===== src/rtl/cpu_bus_arbiter.sv =====
// -----------------------------------------------------------------------------
// cpu_bus_arbiter
//   Shares one memory port between three CPU requesters (0 = instruction
//   fetch, 1 = data access, 2 = stack access). Round-robin arbitration, one
//   outstanding transaction at a time. The winner's request is latched at the
//   grant edge and held on the memory port until i_mem_ack (or a timeout).
//
// Optional feature (compile-time macro):
//   CPU_BUS_ARB_TIMEOUT_EN  - abort a BUSY transaction after TIMEOUT_CYCLES
//                             cycles without ack (o_done + o_err). Undefined:
//                             BUSY waits forever and o_err is tied low.
//
// Ports
//   i_clk, i_rst      clock, asynchronous active-high reset
//   i_req[2:0]        request per requester
//   i_we[2:0]         write enable per requester
//   i_addr, i_wdata   packed per requester, requester n at [n*W +: W]
//   o_gnt[2:0]        one-hot grant, held for the whole transaction
//   o_done[2:0]       one-cycle completion pulse to the granted requester
//   o_rdata           read data, updated on read completion, held otherwise
//   o_err             transaction aborted (only meaningful with o_done)
//   o_mem_*           memory port: cyc, we, addr, wdata
//   i_mem_rdata       memory read data
//   i_mem_ack         memory completion (one cycle per transaction)
// -----------------------------------------------------------------------------
`timescale 1ns/1ps

module cpu_bus_arbiter #(
  parameter int ADDR_W         = 32,
  parameter int DATA_W         = 32,
  parameter int TIMEOUT_CYCLES = 255
) (
  input  logic                  i_clk,
  input  logic                  i_rst,
  input  logic [2:0]            i_req,
  input  logic [2:0]            i_we,
  input  logic [3*ADDR_W-1:0]   i_addr,
  input  logic [3*DATA_W-1:0]   i_wdata,
  output logic [2:0]            o_gnt,
  output logic [2:0]            o_done,
  output logic [DATA_W-1:0]     o_rdata,
  output logic                  o_err,
  output logic                  o_mem_cyc,
  output logic                  o_mem_we,
  output logic [ADDR_W-1:0]     o_mem_addr,
  output logic [DATA_W-1:0]     o_mem_wdata,
  input  logic [DATA_W-1:0]     i_mem_rdata,
  input  logic                  i_mem_ack
);

  // The BUSY counter is 8 bits wide, so the limit must fit in it.
  if (TIMEOUT_CYCLES < 1 || TIMEOUT_CYCLES > 255) begin : g_bad_timeout
    $error("cpu_bus_arbiter: TIMEOUT_CYCLES must be in 1..255");
  end

  typedef enum logic {IDLE = 1'b0, BUSY = 1'b1} state_t;

  state_t              state_q, state_d;
  logic [1:0]          ptr_q, ptr_d;
  logic [2:0]          gnt_q, gnt_d;
  logic [2:0]          done_q, done_d;
  logic                we_q, we_d;
  logic [ADDR_W-1:0]   addr_q, addr_d;
  logic [DATA_W-1:0]   wdata_q, wdata_d;
  logic [DATA_W-1:0]   rdata_q, rdata_d;
`ifdef CPU_BUS_ARB_TIMEOUT_EN
  localparam logic [7:0] TO_LAST = 8'(TIMEOUT_CYCLES - 1);
  logic [7:0]          cnt_q, cnt_d;
  logic                err_q, err_d;
`endif

  // Winner selection: search P, P+1, P+2 (mod 3).
  logic                win_vld;
  logic [1:0]          win_idx;
  logic                win_we;
  logic [ADDR_W-1:0]   win_addr;
  logic [DATA_W-1:0]   win_wdata;

  function automatic logic [1:0] wrap3(input logic [2:0] v);
    return (v >= 3'd3) ? 2'(v - 3'd3) : v[1:0];
  endfunction

  always_comb begin
    logic [1:0] cand;
    logic       hit;
    win_vld = 1'b0;
    win_idx = 2'd0;
    // Walk the search order backwards so the highest-priority hit is
    // the last assignment and therefore wins.
    for (int k = 2; k >= 0; k--) begin
      cand = wrap3({1'b0, ptr_q} + 3'(k));
      case (cand)
        2'd0:    hit = i_req[0];
        2'd1:    hit = i_req[1];
        default: hit = i_req[2];
      endcase
      if (hit) begin
        win_vld = 1'b1;
        win_idx = cand;
      end
    end
    case (win_idx)
      2'd0: begin
        win_we    = i_we[0];
        win_addr  = i_addr[0*ADDR_W +: ADDR_W];
        win_wdata = i_wdata[0*DATA_W +: DATA_W];
      end
      2'd1: begin
        win_we    = i_we[1];
        win_addr  = i_addr[1*ADDR_W +: ADDR_W];
        win_wdata = i_wdata[1*DATA_W +: DATA_W];
      end
      default: begin
        win_we    = i_we[2];
        win_addr  = i_addr[2*ADDR_W +: ADDR_W];
        win_wdata = i_wdata[2*DATA_W +: DATA_W];
      end
    endcase
  end

  // State register (all state, asynchronous reset).
  always_ff @(posedge i_clk or posedge i_rst) begin
    if (i_rst) begin
      state_q <= IDLE;
      ptr_q   <= 2'd0;
      gnt_q   <= 3'b000;
      done_q  <= 3'b000;
      we_q    <= 1'b0;
      addr_q  <= '0;
      wdata_q <= '0;
      rdata_q <= '0;
`ifdef CPU_BUS_ARB_TIMEOUT_EN
      cnt_q   <= 8'd0;
      err_q   <= 1'b0;
`endif
    end else begin
      state_q <= state_d;
      ptr_q   <= ptr_d;
      gnt_q   <= gnt_d;
      done_q  <= done_d;
      we_q    <= we_d;
      addr_q  <= addr_d;
      wdata_q <= wdata_d;
      rdata_q <= rdata_d;
`ifdef CPU_BUS_ARB_TIMEOUT_EN
      cnt_q   <= cnt_d;
      err_q   <= err_d;
`endif
    end
  end

  // Next-state logic.
  always_comb begin
    state_d = state_q;
    ptr_d   = ptr_q;
    gnt_d   = gnt_q;
    done_d  = 3'b000;
    we_d    = we_q;
    addr_d  = addr_q;
    wdata_d = wdata_q;
    rdata_d = rdata_q;
`ifdef CPU_BUS_ARB_TIMEOUT_EN
    cnt_d   = cnt_q;
    err_d   = 1'b0;
`endif
    case (state_q)
      IDLE: begin
        // i_mem_ack is deliberately not looked at here.
        if (win_vld) begin
          state_d = BUSY;
          gnt_d   = 3'b001 << win_idx;
          we_d    = win_we;
          addr_d  = win_addr;
          wdata_d = win_wdata;
          ptr_d   = (win_idx == 2'd2) ? 2'd0 : win_idx + 2'd1;
`ifdef CPU_BUS_ARB_TIMEOUT_EN
          cnt_d   = 8'd0;
`endif
        end
      end
      default: begin
        // Ack has priority over a timeout landing on the same edge.
        if (i_mem_ack) begin
          state_d = IDLE;
          done_d  = gnt_q;
          gnt_d   = 3'b000;
          we_d    = 1'b0;
          if (!we_q) rdata_d = i_mem_rdata;
        end
`ifdef CPU_BUS_ARB_TIMEOUT_EN
        else if (cnt_q >= TO_LAST) begin
          state_d = IDLE;
          done_d  = gnt_q;
          err_d   = 1'b1;
          gnt_d   = 3'b000;
          we_d    = 1'b0;
        end else begin
          cnt_d = cnt_q + 8'd1;
        end
`endif
      end
    endcase
  end

  // Outputs come straight from registers; addr/wdata keep their last value.
  always_comb begin
    o_gnt       = gnt_q;
    o_done      = done_q;
    o_rdata     = rdata_q;
    o_mem_cyc   = (state_q == BUSY);
    o_mem_we    = we_q;
    o_mem_addr  = addr_q;
    o_mem_wdata = wdata_q;
`ifdef CPU_BUS_ARB_TIMEOUT_EN
    o_err       = err_q;
`else
    o_err       = 1'b0;
`endif
  end

endmodule

===== config.mk =====
export PLATFORM = asap7
export DESIGN_NAME = cpu_bus_arbiter
export DESIGN_NICKNAME = d
export VERILOG_FILES = /design/src/rtl/cpu_bus_arbiter.sv
export SDC_FILE = /design/constraint.sdc
export NUM_CORES = 1
export LEC_CHECK = 0
export ABC_CLOCK_PERIOD_IN_PS = 290
export BUFFER_PORTS_ARGS = -buffer_cell BUFx2_ASAP7_75t_R
export CAP_MARGIN = 20
export CORE_MARGIN = 1
export CORE_UTILIZATION = 40
export CORNER = BC
export CTS_BUF_LIST = BUFx2_ASAP7_75t_R BUFx4_ASAP7_75t_R BUFx8_ASAP7_75t_R
export CTS_CLUSTER_SIZE = 25
export DETAILED_ROUTE_END_ITERATION = 8
export PLACE_DENSITY = 0.8
export SYNTH_ARGS = -nofsm -noshare
export SYNTH_HDL_FRONTEND = slang
export SYNTH_SLANG_ARGS = --single-unit

===== constraint.sdc =====
# times in ps, capacitances in fF
create_clock -name i_clk -period 290 [get_ports i_clk]
set_clock_uncertainty 5 [all_clocks]
set_input_delay 29 -clock i_clk [delete_from_list [all_inputs] [get_ports i_clk]]
set_output_delay 29 -clock i_clk [all_outputs]
set_load 1 [all_outputs]

==> impl_results.md, run 1 <==
- Status: finished, violations left
- Violated checks: negative hold slack
- Most frequent cells in the layout: BUFx2, INVx1, DFFASRHQNx1, TIEHIx1, AND2x2
- Slew @ Worst Pin: 141 ps
- First-pass DRT Iterations: 4
- Worst Hold Class: input port to async pin
- PD cells: roughly 24000 nW/µm²
- Post-cts resize count: 0
- H-tree Lvls: 3
- CTS Root Cell: BUFx4
- Cells after synthesis: 555
- CP Capture Type: register
- Synth unique cells: 27
- Synthesized flop and latch total: between 100 and 150
- Worst Path Arrival: approximately 280 ps
- Die height: around 16 µm
- Max-cap viol count: 0
- Final-report hold violation count: 2
- TritonCTS clock tree: done
- Layout Nets: roughly 1500
- Setup TNS: 0 ps
- Vias: 8718
- Sequential element share of the synthesized area: 0.487
- Unrepaired setup endpoints after global routing: no
- Crit path launch: ptr_q[1]
- HPWL after detailed placement: between 1500 and 2000 µm
- Design area: 132 µm²
- Row cnt: 52
- Diode count: 0
- Req. time, crit path: between 300 and 400 ps
- CP Class: register to register
- Area of the multi-input gates: 32.1 µm²
- Reg-to-reg setup timing slack: 49 ps
- Clock Latency Late Sink: about 50 ps
- Num Clock Sinks: 106
- Die area: 268 µm²
- Tcrit/Tclk final: 0.832
- Seq. cell area: between 40 and 50 µm²
- Vias per std cell: between 6 and 7
- DR WL/cell: between 2 and 2.5 µm
- I/O pin total: ~340
- R2r endpoint: o_mem_wdata[18]
- Avg Inst Size Synth: roughly 0.15 µm²
- Pre-CTS setup slack: 72.6 ps
- Leak: between 60 and 70 nW
- Layout cell share with drive strength beyond 1: 0.634
- M4 WL: roughly 470 µm
- Cell count of the worst reg-to-reg path: 7
- Critical Path Source Type: register
- DRC viols: 0
- Min Tclk post-route: between 200 and 250 ps
- PnR worst setup slack: slightly below 50 ps
- Core ar.: 201 µm²
- Placed inst area: between 100 and 150 µm²
- Final setup viols: 0
- Maximum buffer depth of the clock tree: 2
- Total CTS buffers: 9
- Max_slew headroom: 0.559
- GRT overflow: 0
- Area delta synth->final: 59.9%
- Clock transition at path regs: 24 ps
- Number of fill cells: 943
- Yosys warns: 1
- DR iter-0 viols: approximately 350
- Hold_ws: -1.59 ps
- Syn Std Cell Area: between 80 and 90 µm²
- Starting Density: 0.410
- Vias in the first global route: a little over 8000
- DR WL M3: about 1300 µm
- First-pass GRT wire length: 4100 µm
- Commonest non-fill, non-tap cell in the layout: BUFx2
- Final GP Congestion: between 0.5 and 0.6
- WL final: about 2800 µm
- Routed Antenna Nets: 0
- CP Max Fanout: 26
- RR Startpoint: ptr_q[1]
- Wl on M2: between 800 and 900 µm
- Critical path endpoint: o_mem_wdata[18]
- Tot Pwr: between 3 and 4 mW
- Total Routing Usage GR: 0.119
- Pins Over Slew Limit: 0
- Peak VDD IR: approximately 5.5 mV
- Largest net degree at the start of global routing: ~70
- F_max: just over 4 GHz
- I/O Buffers: around 340
- Horiz. Die Dim: ~16 µm
-- sequential cells by signal (all words and copies together) (netlist names) --
signal	cells
o_mem_we	1
o_mem_cyc	1
o_rdata	32
o_gnt	3
ptr_q	2
o_done	3
o_mem_addr	32
o_mem_wdata	32
-- worst max-delay path, cell delays in order (launching register included) --
cell and delay [ps]:
DFFASRHQNx1 58, INVx4 13, NAND2x1 7, OA211x2 45
BUFx6f 28, AO32x1 31, AO221x2 24, BUFx2 15
-- through the flow --
stage / hold slack (ps) / util / cells
floorplan: 19.7 / - / 660
global placement: 36.8 / 0.552 / 1062
detailed placement: 37.0 / 0.552 / 1062
CTS: -11.7 / 0.642 / 1295
global route: 0.571 / 0.656 / 1333
finish: -1.59 / 0.656 / 1333
-- metal layers --
layer | part of all wire | up-vias | track usage
M1 | - | 3181 | -
M6 | 0 | 0 | 0
M7 | 0 | - | 0
M3 | 0.46 | 863 | 0.230
M2 | 0.30 | 4490 | 0.250
M5 | 0.068 | 0 | 0.0463
M4 | 0.17 | 184 | 0.0596
-- cell usage after synthesis, drive strengths merged --
| cell type | n | share of area |
|---|---|---|
| OR2 | 2 | 0.0021 |
| OA21 | 34 | 0.042 |
| AO21 | 6 | 0.0064 |
| NOR2 | 1 | 0.0011 |
| AO33 | 1 | 0.0018 |
| NAND2 | 35 | 0.037 |
| TIEHI | 1 | 0.00053 |
| AO32 | 64 | 0.091 |
| BUF | 52 | 0.063 |
| OAI21 | 2 | 0.0028 |
| OAI22 | 1 | 0.0018 |
| AND4 | 1 | 0.0012 |
| OA211 | 1 | 0.0014 |
| AO221 | 65 | 0.12 |
| DFFASRHQN | 106 | 0.49 |
| AOI21 | 1 | 0.0014 |
| AND2 | 67 | 0.071 |
| OR3 | 2 | 0.0021 |
| TIELO | 1 | 0.00053 |
| AND3 | 3 | 0.0032 |
| INV | 109 | 0.059 |
-- cells by family after synthesis --
family | synth area share
other cells | 0.00106
compound gates | 0.272
buf+inv | 0.122
simple gates | 0.118
flops | 0.487
-- final cells by class --
class / instances / share of cell area
inverters: 109 / 0.0367
clock buffers: 9 / 0.00697
tie cells: 107 / 0.0355
clock inverters: 7 / 0.0104
well taps: 104 / 0.0230
flip-flops and latches: 106 / 0.305
repair buffers: 605 / 0.339
multi-input cells: 286 / 0.244
-- where the power goes --
group / internal, mW / switching, mW / total (mW) / leakage [nW]
logic: 1.01 / 0.761 / 1.78 / 48.9
registers: 0.912 / 0.124 / 1.04 / 12.3
clock network: 0.0967 / 0.211 / 0.308 / 1.27
-- repair_timing --
| action | CTS | global route |
|---|---|---|
| hold buffers | 217 | 38 |
| setup buffers | 0 | 0 |
| hold endpoints to repair | 132 | 23 |
-- worst min path at each step --
stage / to / slack (ps) / depth (start not counted)
finish: o_rdata[16] / -2 / 3
global route: o_mem_wdata[21] / 0.6 / 3
CTS: o_mem_addr[3] / -12 / 2
detailed placement: o_mem_cyc / 37 / 2
global placement: o_mem_cyc / 37 / 2
floorplan: o_mem_cyc / 20 / 1
Note: power is estimated with default switching activity, not from simulation.
==> run 2, diff against run 1 <==
Settings changed: ABC_AREA set to 1, ABC_CLOCK_PERIOD_IN_PS 290 to 240, PLACE_DENSITY 0.8 to 0.77.
Clock period 290 ps to 240 ps, I/O delays scaled along.
==> run 2 against run 1 <==
Synthesized cell count rose by 39%. The flow finishes with violations (negative setup slack). Sequential power grew 18%. Cell area grew 25%. Critical path depth rose by 4.
==> impl_results.md, run 2 <==
- Status: finished, violations left
- Violated checks: negative setup slack
- Worst Hold Class: input port to register
- Prevailing post-synth register cell: DFFASRHQNx1
- Total Routing Usage GR: 0.117 (-0.00149)
- Synth unique cells: 24 (-11%)
- Commonest non-fill, non-tap cell in the layout: BUFx2
- Layout cell share with drive strength beyond 1: 0.612 (-0.0214)
- First-pass GRT wire length: 4840 µm (+18%)
- I/O pin total: 338 (unchanged)
- Tcrit/Tclk final: 1.03 (+0.200)
- Avg Inst Size Synth: 0.128 µm² (-14%)
- Vias in the first global route: 9842 (+19%)
- Vias: 11000 (+26%)
- WL final: 3600 µm (+31%)
- Worst Path Arrival: 280 ps (-4 ps)
- I/O Buffers: 336 (unchanged)
- Cell taking the most area after synthesis: DFFASRHQNx1
- Clock Latency Late Sink: 50 ps (about the same)
- Tot Pwr: 4.69 mW (+50%)
- Leak: 91.7 nW (+47%)
- First-pass DRT Iterations: 4 (unchanged)
- Layout Nets: 1869 (+28%)
- Vias per std cell: 6.27 (-4.2%)
- F_max: 4.04 GHz (-2.6%)
- Routed Antenna Nets: 0 (unchanged)
- DRC viols: 0 (unchanged)
- Most common cell in the netlist: AND2x2
- Diode count: 0 (unchanged)
- DR WL M3: 1840 µm (+46%)
- Final GP Congestion: 0.563 (-1.4%)
- CP Max Fanout: 7 (-73%)
- HPWL after detailed placement: 2100 µm (+17%)
- Synthesized flop and latch total: 106 (unchanged)
- Num Clock Sinks: 106 (unchanged)
- Sequential element share of the synthesized area: 0.405 (-0.0825)
- Core ar.: 246 µm² (+22%)
- Cells after DPL: 1307 (+23%)
- Placed inst area: 131 µm² (+18%)
- Min Tclk post-route: 248 ps (+6.48 ps)
- Starting Density: 0.403 (-0.00707)
- Hold_ws: 1.69 ps (+3.27 ps)
- Cells after synthesis: 773 (+39%)
- Syn Std Cell Area: 99.2 µm² (+20%)
- Req. time, crit path: 272 ps (-60 ps)
- Die area: 315 µm² (+18%)
- TritonCTS clock tree: done
- M4 WL: 490 µm (+4.9%)
- Wl on M2: 1060 µm (+28%)
- Max-cap viol count: 0 (unchanged)
- Design area: 165 µm² (+25%)
- Clock transition at path regs: 25 ps (about the same)
- Horiz. Die Dim: 17.8 µm (+8.5%)
- Synth top area share: 0.405 (-0.0825)
- Max_slew headroom: 0.638 (+0.0791)
- Critical Path Source Type: register
- Die height: 17.8 µm (+8.5%)
- Most frequent cells in the layout: BUFx2, AND2x2, INVx1
- H-tree Lvls: 3 (unchanged)
- Async set-or-reset flop fraction in the synthesized netlist: 1.00 (unchanged)
- Area delta synth->final: 66.7%
- Pins Over Slew Limit: 0 (unchanged)
- Final-report hold violation count: 0 (-2)
- PD cells: 28400 nW/µm² (+20%)
- Row cnt: 58 (+12%)
- Maximum buffer depth of the clock tree: 2 (unchanged)
- Final Non-Filler Cells: 1757 (+32%)
- Slew @ Worst Pin: 116 ps (-25.3 ps)
- Peak VDD IR: 8.34 mV (+51%)
- GRT overflow: 0 (unchanged)
- CTS Root Cell: BUFx4
- CP Class: register to register
- Total CTS buffers: 9 (unchanged)
- Unrepaired setup endpoints after global routing: yes
- DR WL/cell: 2.05 µm (-0.76%)
- Yosys warns: 1 (unchanged)
- PnR worst setup slack: -7.73 ps (-56.5 ps)
- DR iter-0 viols: 187 (-47%)
- Final setup viols: 40 (+40)
- Synth top area cells: DFFASRHQNx1, AND2x2, AOI21x1, OAI21x1, NAND2x1
- CP Capture Type: register
- Most frequent cells after synthesis: AND2x2, INVx1, DFFASRHQNx1
- Largest net degree at the start of global routing: 35 (-51%)
==> run 2: cell count changes after synthesis, moves of 7 or more <==
cell     before  now
BUFx2        27   41
OA21x2       34   59
AND2x2       67  123
AO221x2      50    0
AOI21x1       1   67
NOR2x1        1   15
AO221x1      15    0
NAND2x1      35   79
NAND3x1       0   14
AO21x1        6   38
AND3x1        3   36
OAI21x1       2   62
AO32x1       64    0
BUFx6f       15    8
==> run 2: power breakdown <==
group          switching [mW]  leakage (nW)  total (mW)  internal, mW
registers               0.110          12.1        1.23          1.12
logic                    1.64          78.5        3.11          1.47
clock network           0.245          1.13       0.355         0.110
==> run 2: critical path: stages (launching register included) <==
cell and delay [ps]:
DFFASRHQNx1 52, BUFx3 19, XOR2x1 21, NOR2x1 16
INVx1 9, NAND2x1 14, OAI21x1 16, BUFx10 23
NOR2x2 12, BUFx6f 18, NAND3x1 11, NAND3x1 13
==> run 2: timing repair <==
item                                   in CTS  in global routing
resized for setup                           1                 17
setup endpoints to repair                  10                 65
cloned                                      0                  3
hold buffers                              266                152
setup buffers                               1                 12
pin swaps                                   1                  7
endpoints found under the hold margin     124                 67
==> run 2: kinds of logic after synthesis <==
group | after synthesis | share of synthesized area
and+or+nand+nor | 273 | 0.253
buffers and inverters | 165 | 0.0940
other | 2 | 0.000881
AOI/OAI and AO/OA | 226 | 0.246
xor gates and xnor gates | 1 | 0.00176
DFF | 106 | 0.405
==> run 2: worst paths after layout <==
| path | start | endpoint | slack [ps] | depth (start not counted) |
|---|---|---|---|---|
| worst max-delay path | ptr_q[0] | o_mem_wdata[3] | -8 | 11 |
| worst min-delay path | i_addr[66] | o_mem_addr[2] | 2 | 5 |
| worst max register to register | ptr_q[0] | o_mem_wdata[3] | -8 | 11 |
| worst min register to register | o_gnt[0] | o_done[0] | 41 | 2 |
| max in group asynchronous | i_rst | o_mem_wdata[27] | 156 | 5 |
| min in group asynchronous | i_rst | o_mem_addr[1] | 7 | 4 |
==> run 2: cell type report <==
| class | count | area [µm²] |
|---|---|---|
| Clock buffer | 9 | 0.919 |
| Sequential cell | 106 | 40.2 |
| Tie cell | 107 | 4.68 |
| Clock inverter | 7 | 1.22 |
| Tap cell | 116 | 3.38 |
| Timing Repair Buffer | 797 | 60.0 |
| Inverter | 115 | 5.12 |
| Fill cell | 1026 | 80.6 |
| Multi-Input combinational cell | 500 | 50.0 |
==> run 2: per-layer routing <==
metal	part of all wire	vias up	GRT usage
M7	0	-	0
M6	0	0	0
M5	0.057	2	0.0436
M4	0.14	230	0.0499
M3	0.51	1082	0.240
M2	0.30	5641	0.241
M1	-	4056	-
==> run 2: metrics by stage <==
stage / utilization / setup WS (ps) / setup TNS (ps)
2_1_floorplan: - / 15.8 / 0
3_3_place_gp: 0.530 / -1.80 / -1.80
3_5_place_dp: 0.530 / -4.16 / -4.16
4_1_cts: 0.618 / -3.04 / -3.39
5_1_grt: 0.672 / -16.0 / -704
6_report: 0.672 / -7.73 / -90.7
==> run 3, diff against run 2 <==
Settings changed: BUFFER_PORTS_ARGS -buffer_cell BUFx2_ASAP7_75t_R to -buffer_cell BUFx4_ASAP7_75t_R.
==> run 3 against run 2 <==
The flow now finishes without violations. Die area is the same. Flip-flop and latch count is the same. Non-clock buffer count shrank 109. Cell area grew 1.6%.
==> impl_results.md, run 3 (synthesized netlist as in run 2, its figures left out) <==
- Most frequent cells in the layout: BUFx4, BUFx2, AND2x2
- Leak: 98.8 nW (+7.7%)
- Final-report hold violation count: 0 (unchanged)
- Clk pwr share: 0.072 (-0.004)
- Horiz. Die Dim: 17.8 µm (unchanged)
- Reg-to-reg setup timing slack: 0.7 ps (+8 ps)
- Worst Path Arrival: 272 ps (-8 ps)
- Req. time, crit path: 272 ps (about the same)
- Layout cell share with drive strength beyond 1: 0.586 (-0.0269)
- CP Max Fanout: 27 (+20)
- Clock Latency Late Sink: 50 ps (about the same)
- Area delta synth->final: 69.3%
- WL final: 3250 µm (-9.6%)
- Number of fill cells: 1109 (+8.1%)
- Peak VDD IR: 10.4 mV (+25%)
- Cells after DPL: 1314 (+0.54%)
- Die height: 17.8 µm (unchanged)
- Wl on M2: 1030 µm (-3.6%)
- CP max-delay cell: DFFASRHQNx1
- DRC viols: 0 (unchanged)
- Tcrit/Tclk final: 0.997 (-0.0353)
- Logic pwr share: 0.681 (+0.018)
- Final core utilization: 0.683 (+0.0106)
- TritonCTS clock tree: done
- CP delay by family, top: simple AND/OR/NAND/NOR gates
- Max_slew headroom: 0.608 (-0.0303)
- First-pass GRT wire length: 4910 µm (+1.5%)
- First-pass DRT Iterations: 4 (unchanged)
- Tot Pwr: 4.95 mW (+5.5%)
- H-tree Lvls: 3 (unchanged)
- I/O pin total: 338 (unchanged)
- Die area: 315 µm² (unchanged)
- DR WL M3: 1620 µm (-12%)
- Vias in the first global route: 9855 (+0.13%)
- DR WL/cell: 1.97 µm (-3.6%)
- Diode count: 0 (unchanged)
- Slew @ Worst Pin: 126 ps (+9.71 ps)
- Internal Pwr Total: 2.98 mW (+11%)
- Critical Path Source Type: register
- Final Non-Filler Cells: 1648 (-6.2%)
- Starting Density: 0.403 (unchanged)
- Placed inst area: 141 µm² (+8.2%)
- Design area: 168 µm² (+1.6%)
- Max-cap viol count: 0 (unchanged)
- Commonest non-fill, non-tap cell in the layout: BUFx4
- Unrepaired setup endpoints after global routing: yes
- Layout Nets: 1760 (-5.8%)
- Switch share: 0.397 (-0.0295)
- GRT overflow: 0 (unchanged)
- Buffers & Inverters on Critical Path: 3 (-1)
- Final setup viols: 0 (-100%)
- Max incr delay on CP: 58 ps (+6 ps)
- PD cells: 29400 nW/µm² (+3.8%)
- Final GP Congestion: 0.557 (-1.0%)
- Min Tclk post-route: 239 ps (-8.47 ps)
- Vias: 10200 (-7.3%)
- Vias per std cell: 6.19 (-1.2%)
- I/O Buffers: 336 (unchanged)
- Hold_ws: 2.32 ps (+0.634 ps)
- HPWL after detailed placement: 2180 µm (+3.6%)
- Sw Pwr: 1.96 mW (-1.8%)
- Clock transition at path regs: 23 ps (-2 ps)
- M4 WL: 411 µm (-16%)
- Worst Hold Class: input port to register
- Core ar.: 246 µm² (unchanged)
- CP Capture Type: register
- Most used cell, CP: OAI21x1
- Sequential Power Share: 0.247 (-0.014)
- Total Routing Usage GR: 0.120 (+0.00264)
- Total CTS buffers: 9 (unchanged)
- Maximum buffer depth of the clock tree: 2 (unchanged)
- CP Class: register to register
- Pre-CTS setup slack: 0.834 ps (+5.00 ps)
- Crit-path cells: INVx3 > BUFx3 > AND4x1 > NOR2x1 > OAI21x1 > BUFx6f > AND2x2 > OAI21x1 > NAND2x1
- Largest net degree at the start of global routing: 45 (+29%)
- Status: finished, final reports clean
- CTS Root Cell: BUFx4
- Row cnt: 58 (unchanged)
- Num Clock Sinks: 106 (unchanged)
- Pins Over Slew Limit: 0 (unchanged)
- DR iter-0 viols: 156 (-17%)
- F_max: 4.18 GHz (+3.5%)
- Routed Antenna Nets: 0 (unchanged)
- PnR worst setup slack: 0.746 ps (+8.47 ps)
- Setup TNS: 0 ps (+90.7 ps)
-- run 3: final timing paths --
path	start	endpoint	cells after the start
min	i_addr[16]	o_mem_addr[16]	4
max in group asynchronous	i_rst	o_mem_wdata[23]	5
min reg2reg	o_gnt[2]	o_done[2]	2
max reg2reg	ptr_q[1]	o_mem_wdata[23]	9
max	ptr_q[1]	o_mem_wdata[23]	9
min in group asynchronous	i_rst	o_mem_addr[3]	4
-- run 3: tightest hold or removal path, stage by stage --
cell	delay, ps
BUFx2	10
BUFx4	17
NAND3x1	13
NAND3x1	7
-- run 3: metal layers --
metal  global-route usage  vias to the layer above
M2                  0.248                     5308
M6                      0                        0
M1                      -                     3839
M4                 0.0470                      203
M5                 0.0497                        2
M3                  0.244                      852
M7                      0                        -
-- run 3: power by group through the flow --
stage / sequential (mW) / combinational [mW] / clock [mW]
after CTS: 1.22 / 3.18 / 0.361
final: 1.22 / 3.37 / 0.355
after global placement: 1.25 / 3.04 / 0
after detailed placement: 1.25 / 3.05 / 0
after global routing: 1.24 / 3.51 / 0.374
after floorplan: 1.23 / 2.13 / 0
-- run 3: layout make-up --
cell class                      count  area, µm²  share of cell area
Timing Repair Buffer              688       62.7               0.373
Multi-Input combinational cell    500       50.0               0.298
Sequential cell                   106       40.2               0.239
Inverter                          115       5.13              0.0305
Tie cell                          107       4.68              0.0279
Tap cell                          116       3.38              0.0201
Clock inverter                      7       1.02             0.00607
Clock buffer                        9      0.919             0.00547
-- run 3: timing repair --
item | CTS | global route
pin swaps | 0 | 48
setup endpoints to repair | 12 | 63
cloned | 0 | 3
resized for setup | 0 | 22
setup buffers | 2 | 12
hold endpoints to repair | 119 | 37
hold buffers | 267 | 34
